[src/rtl/hpm_counter_bank.sv]
// Machine-mode counter bank: cycle, instret and NUM_COUNTERS event counters with
// per-counter inhibit, sticky wrap flags and a shadowed lo/hi read path for RV32.
module hpm_counter_bank #(
    parameter  int COUNTER_W    = 33,
    parameter  int NUM_COUNTERS = 4,
    parameter  int NUM_EVENTS   = 8,
    parameter  int COMMIT_PORTS = 2,
    localparam int TOTAL        = NUM_COUNTERS + 2,
    localparam int IDX_W        = $clog2(TOTAL),
    localparam int EV_W         = $clog2(NUM_EVENTS + 1),
    localparam int RET_W        = $clog2(COMMIT_PORTS + 1)
) (
    input  logic                  clk,
    input  logic                  rst_n,
    input  logic [NUM_EVENTS-1:0] event_i,
    input  logic [RET_W-1:0]      retire_cnt,
    input  logic                  wr_en,
    input  logic [1:0]            wr_type,
    input  logic [IDX_W-1:0]      wr_idx,
    input  logic [31:0]           wr_data,
    input  logic                  rd_en,
    input  logic [IDX_W-1:0]      rd_idx,
    input  logic                  rd_hi,
    output logic [31:0]           rd_data,
    output logic                  rd_valid,
    output logic [TOTAL-1:0]      overflow,
    input  logic [TOTAL-1:0]      overflow_clr
);

    localparam int              HI_W    = COUNTER_W - 32;
    localparam logic [IDX_W:0]  TOTAL_X = (IDX_W + 1)'(TOTAL);
    localparam logic [RET_W-1:0] MAX_RET = RET_W'(COMMIT_PORTS);

    logic [COUNTER_W-1:0] cnt_q   [TOTAL];
    logic [COUNTER_W-1:0] cnt_d   [TOTAL];
    logic [EV_W-1:0]      evsel_q [TOTAL];
    logic [EV_W-1:0]      evsel_d [TOTAL];
    logic [COUNTER_W:0]   inc     [TOTAL];
    logic [COUNTER_W:0]   sum     [TOTAL];
    logic [TOTAL-1:0]     cnt_wr;
    logic [TOTAL-1:0]     inhibit_q, inhibit_d;
    logic [TOTAL-1:0]     ovf_q, ovf_d;
    logic [HI_W-1:0]      shadow_q, shadow_d;
    logic [IDX_W-1:0]     tag_q, tag_d;
    logic                 shadow_vld_q, shadow_vld_d;
    logic [31:0]          rd_data_q, rd_data_d;
    logic                 rd_valid_q;
    logic                 wr_ok;

    assign wr_ok = wr_en && ({1'b0, wr_idx} < TOTAL_X);

    // Per-counter increment amount; the extra top bit of sum is the wrap carry.
    always_comb begin
        for (int k = 0; k < TOTAL; k++) begin
            inc[k] = '0;
            if (k == 0) begin
                inc[k] = (COUNTER_W + 1)'(1);
            end else if (k == 1) begin
                inc[k] = (COUNTER_W + 1)'(retire_cnt);
            end else begin
                for (int e = 1; e <= NUM_EVENTS; e++) begin
                    if (evsel_q[k] == EV_W'(e) && event_i[e-1]) begin
                        inc[k] = (COUNTER_W + 1)'(1);
                    end
                end
            end
            sum[k]    = {1'b0, cnt_q[k]} + inc[k];
            cnt_wr[k] = wr_ok && (wr_idx == IDX_W'(k)) && !wr_type[1];
        end
    end

    // A lo/hi write replaces the increment for that counter and never flags a wrap.
    always_comb begin
        ovf_d = ovf_q & ~overflow_clr;
        for (int k = 0; k < TOTAL; k++) begin
            cnt_d[k] = cnt_q[k];
            if (cnt_wr[k]) begin
                if (wr_type[0]) begin
                    cnt_d[k][COUNTER_W-1:32] = wr_data[HI_W-1:0];
                end else begin
                    cnt_d[k][31:0] = wr_data;
                end
            end else if (!inhibit_q[k]) begin
                cnt_d[k] = sum[k][COUNTER_W-1:0];
                if (sum[k][COUNTER_W]) begin
                    ovf_d[k] = 1'b1;
                end
            end
        end
    end

    always_comb begin
        inhibit_d = inhibit_q;
        evsel_d   = evsel_q;
        if (wr_en && wr_type == 2'd3) begin
            inhibit_d = wr_data[TOTAL-1:0];
        end
        for (int k = 2; k < TOTAL; k++) begin
            if (wr_ok && wr_type == 2'd2 && wr_idx == IDX_W'(k)) begin
                evsel_d[k] = wr_data[EV_W-1:0];
            end
        end
    end

    // Reads see pre-write, pre-increment state; a lo read snapshots the upper half.
    always_comb begin
        rd_data_d    = rd_data_q;
        shadow_d     = shadow_q;
        tag_d        = tag_q;
        shadow_vld_d = shadow_vld_q;
        if (rd_en) begin
            rd_data_d = '0;
            for (int k = 0; k < TOTAL; k++) begin
                if (rd_idx == IDX_W'(k)) begin
                    if (!rd_hi) begin
                        rd_data_d    = cnt_q[k][31:0];
                        shadow_d     = cnt_q[k][COUNTER_W-1:32];
                        tag_d        = rd_idx;
                        shadow_vld_d = 1'b1;
                    end else if (shadow_vld_q && tag_q == rd_idx) begin
                        rd_data_d = 32'(shadow_q);
                    end else begin
                        rd_data_d = 32'(cnt_q[k][COUNTER_W-1:32]);
                    end
                end
            end
        end
    end

    always_ff @(posedge clk or negedge rst_n) begin
        if (!rst_n) begin
            for (int k = 0; k < TOTAL; k++) begin
                cnt_q[k]   <= '0;
                evsel_q[k] <= '0;
            end
            inhibit_q    <= '0;
            ovf_q        <= '0;
            shadow_q     <= '0;
            tag_q        <= '0;
            shadow_vld_q <= 1'b0;
            rd_data_q    <= '0;
            rd_valid_q   <= 1'b0;
        end else begin
            for (int k = 0; k < TOTAL; k++) begin
                cnt_q[k]   <= cnt_d[k];
                evsel_q[k] <= evsel_d[k];
            end
            inhibit_q    <= inhibit_d;
            ovf_q        <= ovf_d;
            shadow_q     <= shadow_d;
            tag_q        <= tag_d;
            shadow_vld_q <= shadow_vld_d;
            rd_data_q    <= rd_data_d;
            rd_valid_q   <= rd_en;
        end
    end

    assign rd_data  = rd_data_q;
    assign rd_valid = rd_valid_q;
    assign overflow = ovf_q;

    retire_legal: assert property (@(posedge clk) disable iff (!rst_n) retire_cnt <= MAX_RET);

endmodule

[config.mk]
export PLATFORM = ihp-sg13g2
export DESIGN_NAME = hpm_counter_bank
export DESIGN_NICKNAME = d
export VERILOG_FILES = /design/src/rtl/hpm_counter_bank.sv
export SDC_FILE = /design/constraint.sdc
export NUM_CORES = 1
export LEC_CHECK = 0
export BUFFER_PORTS_ARGS = -buffer_cell sg13g2_buf_2
export CORE_UTILIZATION = 40
export CTS_BUF_LIST = sg13g2_buf_2
export CTS_CLUSTER_SIZE = 7
export DETAILED_ROUTE_END_ITERATION = 8
export GPL_ROUTABILITY_DRIVEN = 0
export SYNTH_ARGS = -nofsm -noshare
export SYNTH_HDL_FRONTEND = slang
export SYNTH_SLANG_ARGS = --single-unit
[constraint.sdc]
create_clock -name clk -period 2.18 [get_ports clk]
set_clock_uncertainty 0.1 [all_clocks]
set_input_delay 0.218 -clock clk [delete_from_list [all_inputs] [get_ports clk]]
set_output_delay 0.218 -clock clk [all_outputs]
set_load 0.01 [all_outputs]
Word level (Yosys, flattened, before mapping) --
Cells that the tools add are included.
Storage, ports and cells: register bits 264, bits of input ports 61, output and inout port bits 39
Cells by class: add/sub/neg operators 6, magnitude comparators 1, equal/unequal tests 63, muxes and demuxes 121, bitwise gates (word level) 2, reduce and logical (&&, ||, !) cells 67
Operators by type and width (number):
- 34-bit 2-to-1 mux | 27
- 32-bit 2-to-1 mux | 13
- 33-bit 2-to-1 mux | 12
- 33-bit by 34-bit adder with 34-bit output | 4
- 4-bit by 3-bit == test with 1-bit output, second input constant | 16
- 1-bit 2-to-1 mux | 56
- 1-bit logical AND | 52
- 3-bit 2-to-1 mux | 13
- 2-bit inequality test, second input constant | 18
- 33-bit by 1-bit adder with 34-bit output, second input constant | 1
- 33-bit by 2-bit adder with 34-bit output | 1
- 4-bit by 2-bit == test with 1-bit output, second input constant | 8
- 2-bit AND reduction | 12
- 4-bit by 1-bit == test with 1-bit output, second input constant | 4
- 4-bit == test, second input constant | 4
- 3-bit by 2-bit == test with 1-bit output, second input constant | 4
- 3-bit == test, second input constant | 4
- 6-bit bitwise AND | 1
- 3-bit by 1-bit == test with 1-bit output, second input constant | 2
- 3-bit zero test | 2
- 6-bit inverter | 1
- 2-bit == test, second input constant | 2
- 3-bit == test | 1
- 3-bit < comparator, second input constant | 1
- 1-bit zero test | 1

Depth between registers and ports, before layout --
Gate-level depths: netlist of run 1.
word-level depth 14, depth in mapped cells 12

Worst setup path before layout of run 1 --
Ideal clock, no wire load.
path kind register -> register, start point register cnt_q[11] (netlist bit), end point register cnt_q[27] (netlist bit), data arrival time 1.301 ns, setup slack 0.658 ns, stages on the path, launching flop included 12, path buffers 5, clock period less this slack 1.522 ns, path through dfrbpq_1 buf_4 and4_1 buf_2 and2_1 buf_2 and4_1 buf_4 and4_1 buf_1 a221oi_1 or3_1
Between the ends: word-level cells in the longest chain between the ends 3
Ends and longest elaborated chain:
- from (decl) | RTL line 34 | logic [COUNTER_W-1:0] cnt_q [TOTAL];
- from (signal, indexed assignment) | RTL line 145 | cnt_q[k] <= cnt_d[k];
- 33-bit by 34-bit adder with 34-bit output | RTL line 67 | sum[k] = {1'b0, cnt_q[k]} + inc[k];
- 33-bit 2-to-1 mux | RTL line 83 | end else if (!inhibit_q[k]) begin
- 33-bit 2-to-1 mux | RTL line 77 | if (cnt_wr[k]) begin
Every way passes these cells. The select of a mux whose other input is x is not followed. A chain may end at the register's enable or synchronous reset.

Worst setup path in the final report of run 1 --
start point input wr_idx[2], end point register cnt_q[132] (netlist bit)
Between the ends: word-level cells in the longest chain between the ends 6, elaborated cells between the ends (all ways) 9
Ends and longest elaborated chain:
- from (decl) | RTL line 19 | input logic [IDX_W-1:0] wr_idx,
- 3-bit < comparator | RTL line 50 | assign wr_ok = wr_en && ({1'b0, wr_idx} < TOTAL_X);
- 1-bit logical AND | RTL line 50
- 1-bit logical AND (*) (2 in series) | RTL line 68 | cnt_wr[k] = wr_ok && (wr_idx == IDX_W'(k)) && !wr_type[1];
- 2-bit inequality test (no source line)
- 2-bit AND reduction (no source line)
Every way passes the cells marked *; elsewhere a longest branch is shown, timed or not.

==> reports/results.ini, run 1 <==
[worst_setup_path]
r2r_slack_ns=0.18
path_delay_family=buffers and inverters
rr_worst_depth=7
cp-start-kind=input pin
crit_arrival_ns=2.38
path_max_fanout=8
path_class=input pin to flip-flop
endpoint_kind=flip-flop
r2r-start=cnt_q[1]
critical_path_buf_inv_count=6
r2r_end=cnt_q[10]
cp_common_cell=buf_1
critical_path.slowest_cell=dlygate4sd3_1
required_ns=2.49
timing.critical_path.depth=10
path_cells=dlygate4sd3_1 > buf_2 > nand2b_1 > nor3_1 > buf_1 > buf_1 > buf_1 > nor2_1 > a21oi_1 > dlygate4sd3_1
slowest_delay_ns=0.38

[synth]
syn_area_um2=33700
synth_top_area_share_pct=38.3
yosysTopAreaCell=dfrbpq_1
yosysUniqueCellTypes=37
yosys_warnings=1
ys_seq_elements=264
synth_nets=2380
syn_inst=2319
avgSynthCellArea_um2=14.5
synth_seq_area_share_pct=38.3
yosys-top-cells-area=dfrbpq_1 38%, a22oi_1 5.2%, a221oi_1 4.9%, nor2_1 4.1%, buf_1 3.5%

[global_routing]
metal4_usage_pct=1.87
grt.metal2_usage_pct=27.9
track_usage_pct=12.8
busiest_layer=Metal2
grt_start_max_net_pins=17
grt-ovfl-total=0
antenna_found_initial=0
grt_pass1_wl_mm=151
grt_pass1_vias=18300
metal3_usage_pct=21.9

[clocking]
cts_buffer_depth=3
clock_latency_ns=0.56
cts_buffers=83
htree_levels=4
root_buffer=buf_2
cts-resized-gates=0
cts.clk_slew.worst_paths_ns=0.06
post-cts-setup-buffers=0
cts_tree=done
cts.sinks=264

[sta]
drv_fanout=1
tns_ns=0
worst_pin_slew_ns=0.875
worst_hold_slack_ns=0.108
rsz0062_at_grt=no
period_needed_ns=2.07
setup_viol=0
fmax_mhz=482
finalCritPeriodShare_pct=95.2
setup_ws_ns=0.105
slew_violations=0
slew_headroom_pct=65.1
finalHoldViolations=0

[routing]
first_pass_iters=6
vias=19400
drt-wirelength-per-cell_um=43.1
ant_nets=0
drt-metal2-wl_mm=43.1
wl_metal3_mm=50.9
drt_wl_total_mm=107
wl_metal4_mm=11.8
via_per_inst=7.78
drc_errors=0
first_iter_violations=2273

[layout]
final_common_cell=dfrbpq_1
layout.nets=2503
antenna_cells_inserted=0
fin_util_pct=41.7
final_cell_mix=264 x dfrbpq_1, 228 x buf_1, 221 x buf_2
drive_gt1_share_pct=11.0
syn2layout_area_growth_pct=2.87

[hold_path]
hold_depth=4
whs_endpoint=inhibit_q[3]
min_path_type=input pin to flip-flop
hold_start=wr_type[1]

[floorplanning]
die_x_um=325
tapCellCount=0
dieHeight_um=325
core_um2=83300
rows=76
die-area_um2=106000
start_util_pct=40.5
ioPinCount=100

[placed_design]
dp_slack_ns=0.0352
io_buffers=99
hpwl_mm=85.4

[pwr]
pwr-share-seq_pct=63.9
internal_power_w=0.0101
power.switching_w=0.00437
peakVddDrop_v=0.00598
p_per_area_nw_per_um2=416
comb_power_share_pct=20.0
p_clk_share_pct=16.1
power.leakage_nw=3170
swShare_pct=30.3

[run]
cap_violations=0

[run_status]
violations=max-fanout violations
status=finished, violations left

worst reg2reg max path, stage delays in order (launching register included):
cell	delay (ns)
dfrbpq_1	0.32
and4_1	0.30
nand3_1	0.17
or2_1	0.18
a221oi_1	0.34
buf_1	0.23
a221oi_1	0.09
a221oi_1	0.11
worst max path at each step:
stage | start | endpoint | slack (ns)
6_report | wr_idx[2] | cnt_q[132] | 0.11
5_1_grt | cnt_q[69] | cnt_q[91] | 0.05
4_1_cts | wr_idx[2] | cnt_q[132] | 0.20
3_5_place_dp | wr_idx[0] | cnt_q[85] | 0.04
3_3_place_gp | wr_idx[0] | cnt_q[91] | 0.02
2_1_floorplan | cnt_q[11] | cnt_q[27] | 0.66
per-layer routing:
layer	share of wire, %	up-vias
Metal4	11	109
Metal2	40	9156
Metal1	-	8689
Metal5	1.2	-
Metal3	48	1398
sequential cells by signal (all words and copies together), names as in the netlist:
name          cells
tag_q             3
rd_data          32
rd_valid          1
inhibit_q         6
overflow          6
cnt_q           198
evsel_q          16
shadow_q          1
shadow_vld_q      1
cells by family (layout without fill, tap and decap cells):
group / Yosys count / count (layout) / synth area share (%)
AND/OR/NAND/NOR: 955 / 955 / 26.9
flip-flops: 264 / 264 / 38.3
buffers and inverters: 496 / 663 / 13.4
XOR/XNOR: 10 / 10 / 0.430
AO/OA/AOI/OAI: 529 / 529 / 17.2
multiplexers: 65 / 65 / 3.73
Yosys cell counts, drive strengths merged:
| cell type | count |
|---|---|
| buf | 373 |
| dfrbpq | 264 |
| nor2 | 198 |
| a22oi | 162 |
| nand2 | 150 |
| o21ai | 127 |
| nand3 | 125 |
| inv | 123 |
| a221oi | 113 |
| a21oi | 106 |
| nor3 | 79 |
| and2 | 77 |
| nand4 | 74 |
| mux2 | 61 |
| nor4 | 44 |
| and4 | 43 |
| nand2b | 38 |
| and3 | 35 |
| nand3b | 29 |
| nor2b | 24 |
| a21o | 21 |
| or2 | 19 |
| or4 | 11 |
| or3 | 9 |
| xnor2 | 8 |
| mux4 | 4 |
| xor2 | 2 |
final cells by class:
type	count	area [um^2]
clock inverters	32	189
inverters	123	670
clock buffers	97	880
multi-input cells	1559	16300
fillers	5237	48600
repair buffers	411	3760
flip-flops and latches	264	12900
metrics by stage:
stage	power (W)	cells	area [um^2]
floorplan	0.0112	2319	33700
global placement	0.0119	2304	32800
detailed placement	0.0120	2304	32800
CTS	0.0142	2483	34700
global route	0.0149	2486	34700
finish	0.0144	2486	34700
power by group through the flow:
stage               sequential [W]  combinational, W  clock (W)
CTS                        0.00916           0.00281    0.00225
detailed placement         0.00925           0.00272          0
global placement           0.00923           0.00266          0
floorplan                  0.00833           0.00284          0
global route               0.00929           0.00313    0.00250
finish                     0.00923           0.00289    0.00232
timing repair:
item	in CTS	in global routing
endpoints found under the setup margin	0	0
endpoints found under the hold margin	133	7
hold buffers	50	3
No activity file was read; power rests on OpenSTA's default activity.
==> run 2: changes to the inputs <==
Settings changed: CORE_UTILIZATION 40 to 35, REMOVE_ABC_BUFFERS set to 1, SETUP_SLACK_MARGIN set to 0.05.
==> run 2 against run 1 <==
Worst hold slack got worse by 0.031 ns. Register-to-register slack worse by 0.02 ns. The flow still finishes with violations (max-fanout violations). Global-route usage is 2.0 points lower. Highest routed layer unchanged. Count of clock-buffer cells in the layout unchanged. Worst setup slack better by 0.058 ns. Cell area up 0.76%. Routed wire length is 5.4% lower. Via count fell by 0.18%. First-iteration DRC count down 23%. Clock power hardly changed.
==> reports/results.ini, run 2 (synthesized netlist as in run 1, its figures left out) <==
[sta]
setup_viol=0  ; unchanged
drv_fanout=1  ; unchanged
worst_pin_slew_ns=0.490  ; -0.385 ns
rsz0062_at_grt=no
finalCritPeriodShare_pct=92.5  ; -2.7 points
slew_headroom_pct=80.4  ; +15 points
fmax_mhz=496  ; +2.9%
finalHoldViolations=0  ; unchanged
period_needed_ns=2.02  ; -0.0582 ns
slew_violations=0  ; unchanged

[layout]
drive_gt1_share_pct=11.0  ; +0.028 points
largest_reg_flops=198  ; unchanged
max_flop_register=cnt_q
antenna_cells_inserted=0  ; unchanged
final_common_cell=dfrbpq_1
final_cell_mix=264 x dfrbpq_1, 259 x buf_1, 221 x buf_2
layout.cells.non_filler=2525  ; +1.6%
final_area_um2=35000  ; +0.76%
num-fill-cells=6188  ; +18%
seqCellArea_um2=12900  ; unchanged
syn2layout_area_growth_pct=3.65
layout.nets=2532  ; +1.2%
multi_input_area_um2=16300  ; unchanged

[placed_design]
io_buffers=99  ; unchanged
hpwl_mm=82.0  ; -4.0%
dp_cells=2336  ; +1.4%
placed_cell_area_um2=33000  ; +0.73%

[pwr]
power.leakage_nw=3870  ; +22%
power.switching_w=0.00422  ; -3.5%
comb_power_share_pct=20.4  ; +0.4 points
p_per_area_nw_per_um2=409  ; -1.7%
peakVddDrop_v=0.0124  ; +110%
p_clk_share_pct=16.4  ; +0.3 points
swShare_pct=29.5  ; -0.78 points
internal_power_w=0.0101  ; +0.16%
pwr-share-seq_pct=63.2  ; -0.7 points

[floorplanning]
tapCellCount=0  ; unchanged
die_x_um=345  ; +6.2%
dieHeight_um=345  ; +6.2%
ioPinCount=100  ; unchanged
rows=81  ; +6.6%
die-area_um2=119000  ; +13%
core_um2=94900  ; +14%
start_util_pct=35.5  ; -5.0 points

[worst_setup_path]
crit_arrival_ns=2.30  ; -0.08 ns
cp-start-kind=flip-flop
path_max_fanout=7  ; -1
path_class=flip-flop to flip-flop
endpoint_kind=flip-flop
required_ns=2.46  ; -0.03 ns

[routing]
drt-metal2-wl_mm=43.5  ; +0.80%
ant_nets=0  ; unchanged
vias=19300  ; -0.18%
drt-wirelength-per-cell_um=40.1  ; -6.9%
wl_metal3_mm=48.1  ; -5.4%
first_iter_violations=1761  ; -23%
drt_wl_total_mm=101  ; -5.4%
first_pass_iters=5  ; -1
wl_metal4_mm=8.92  ; -24%
via_per_inst=7.65  ; -1.7%
drc_errors=0  ; unchanged

[clocking]
htree_levels=4  ; unchanged
cts_buffers=82  ; -1.2%
cts_buffer_depth=3  ; unchanged
cts.sinks=264  ; unchanged
cts_tree=done
cts.clk_slew.worst_paths_ns=0.06  ; about the same
root_buffer=buf_2
clock_latency_ns=0.57  ; about the same

[run]
cap_violations=0  ; unchanged

[global_routing]
grt-ovfl-total=0  ; unchanged
track_usage_pct=10.8  ; -2.0 points
grt_start_max_net_pins=17  ; unchanged
grt_pass1_vias=18400  ; +0.62%
antenna_found_initial=1  ; +1
grt_pass1_wl_mm=145  ; -3.7%

[run_status]
violations=max-fanout violations
status=finished, violations left

[hold_path]
min_path_type=input pin to flip-flop

run 2: layout make-up:
type	instances	share of cell area, %
sequential	264	37.0
multi-input combinational	1559	46.5
clock buffer	97	2.52
inverter	123	1.91
clock inverter	41	0.700
timing repair buffer	441	11.3
run 2: power by group through the flow:
stage	registers [W]	clock network (W)	logic [W]
2_1_floorplan	0.00865	0	0.00170
6_report	0.00904	0.00234	0.00292
4_1_cts	0.00899	0.00230	0.00284
3_5_place_dp	0.00908	0	0.00277
3_3_place_gp	0.00905	0	0.00270
5_1_grt	0.00911	0.00255	0.00317
run 2: layer usage:
layer   part of all wire, %  global-route usage [%]
Metal2                   43                    24.3
Metal3                   48                    18.7
Metal4                  8.8                   0.693
Metal5                 0.66                   0.116
run 2: path summary, 6_finish.rpt:
kind / start / endpoint / slack [ns] / cells after the start
worst max-delay path: evsel_q[1] / cnt_q[4] / 0.16 / 8
max in group asynchronous: rst_n / cnt_q[123] / 1.01 / 5
min in group asynchronous: rst_n / cnt_q[186] / 0.36 / 3
worst min register to register: rd_data[2] / rd_data[2] / 0.20 / 2
worst min-delay path: wr_type[0] / cnt_q[197] / 0.08 / 4
worst max register to register: evsel_q[1] / cnt_q[4] / 0.16 / 8
run 2: what timing repair did:
action | CTS | global route
endpoints found under the hold margin | 179 | 0
gates resized for setup | 0 | 0
hold buffers | 51 | 0
setup buffers | 0 | 0
endpoints found under the setup margin | 0 | 0
run 2: worst max-delay path, cell delays in order (launching register included):
cell and delay (ns):
dfrbpq_1 0.23, mux4_1 0.26, and2_1 0.11, nand2_1 0.23
buf_1 0.20, a21oi_2 0.18, buf_1 0.21, nand4_1 0.15
a221oi_1 0.18
run 2: through the flow:
step | utilization [%] | power [W] | setup WS [ns] | hold slack [ns] | TNS, ns
detailed placement | 34.8 | 0.0118 | 0.236 | 0.188 | 0
finish | 36.8 | 0.0143 | 0.164 | 0.0771 | 0
global route | 36.8 | 0.0148 | 0.0868 | 0.0297 | 0
CTS | 36.8 | 0.0141 | 0.243 | 0.0520 | 0
floorplan | - | 0.0104 | -0.758 | 0.150 | -13.63
global placement | 34.8 | 0.0118 | 0.289 | 0.179 | 0
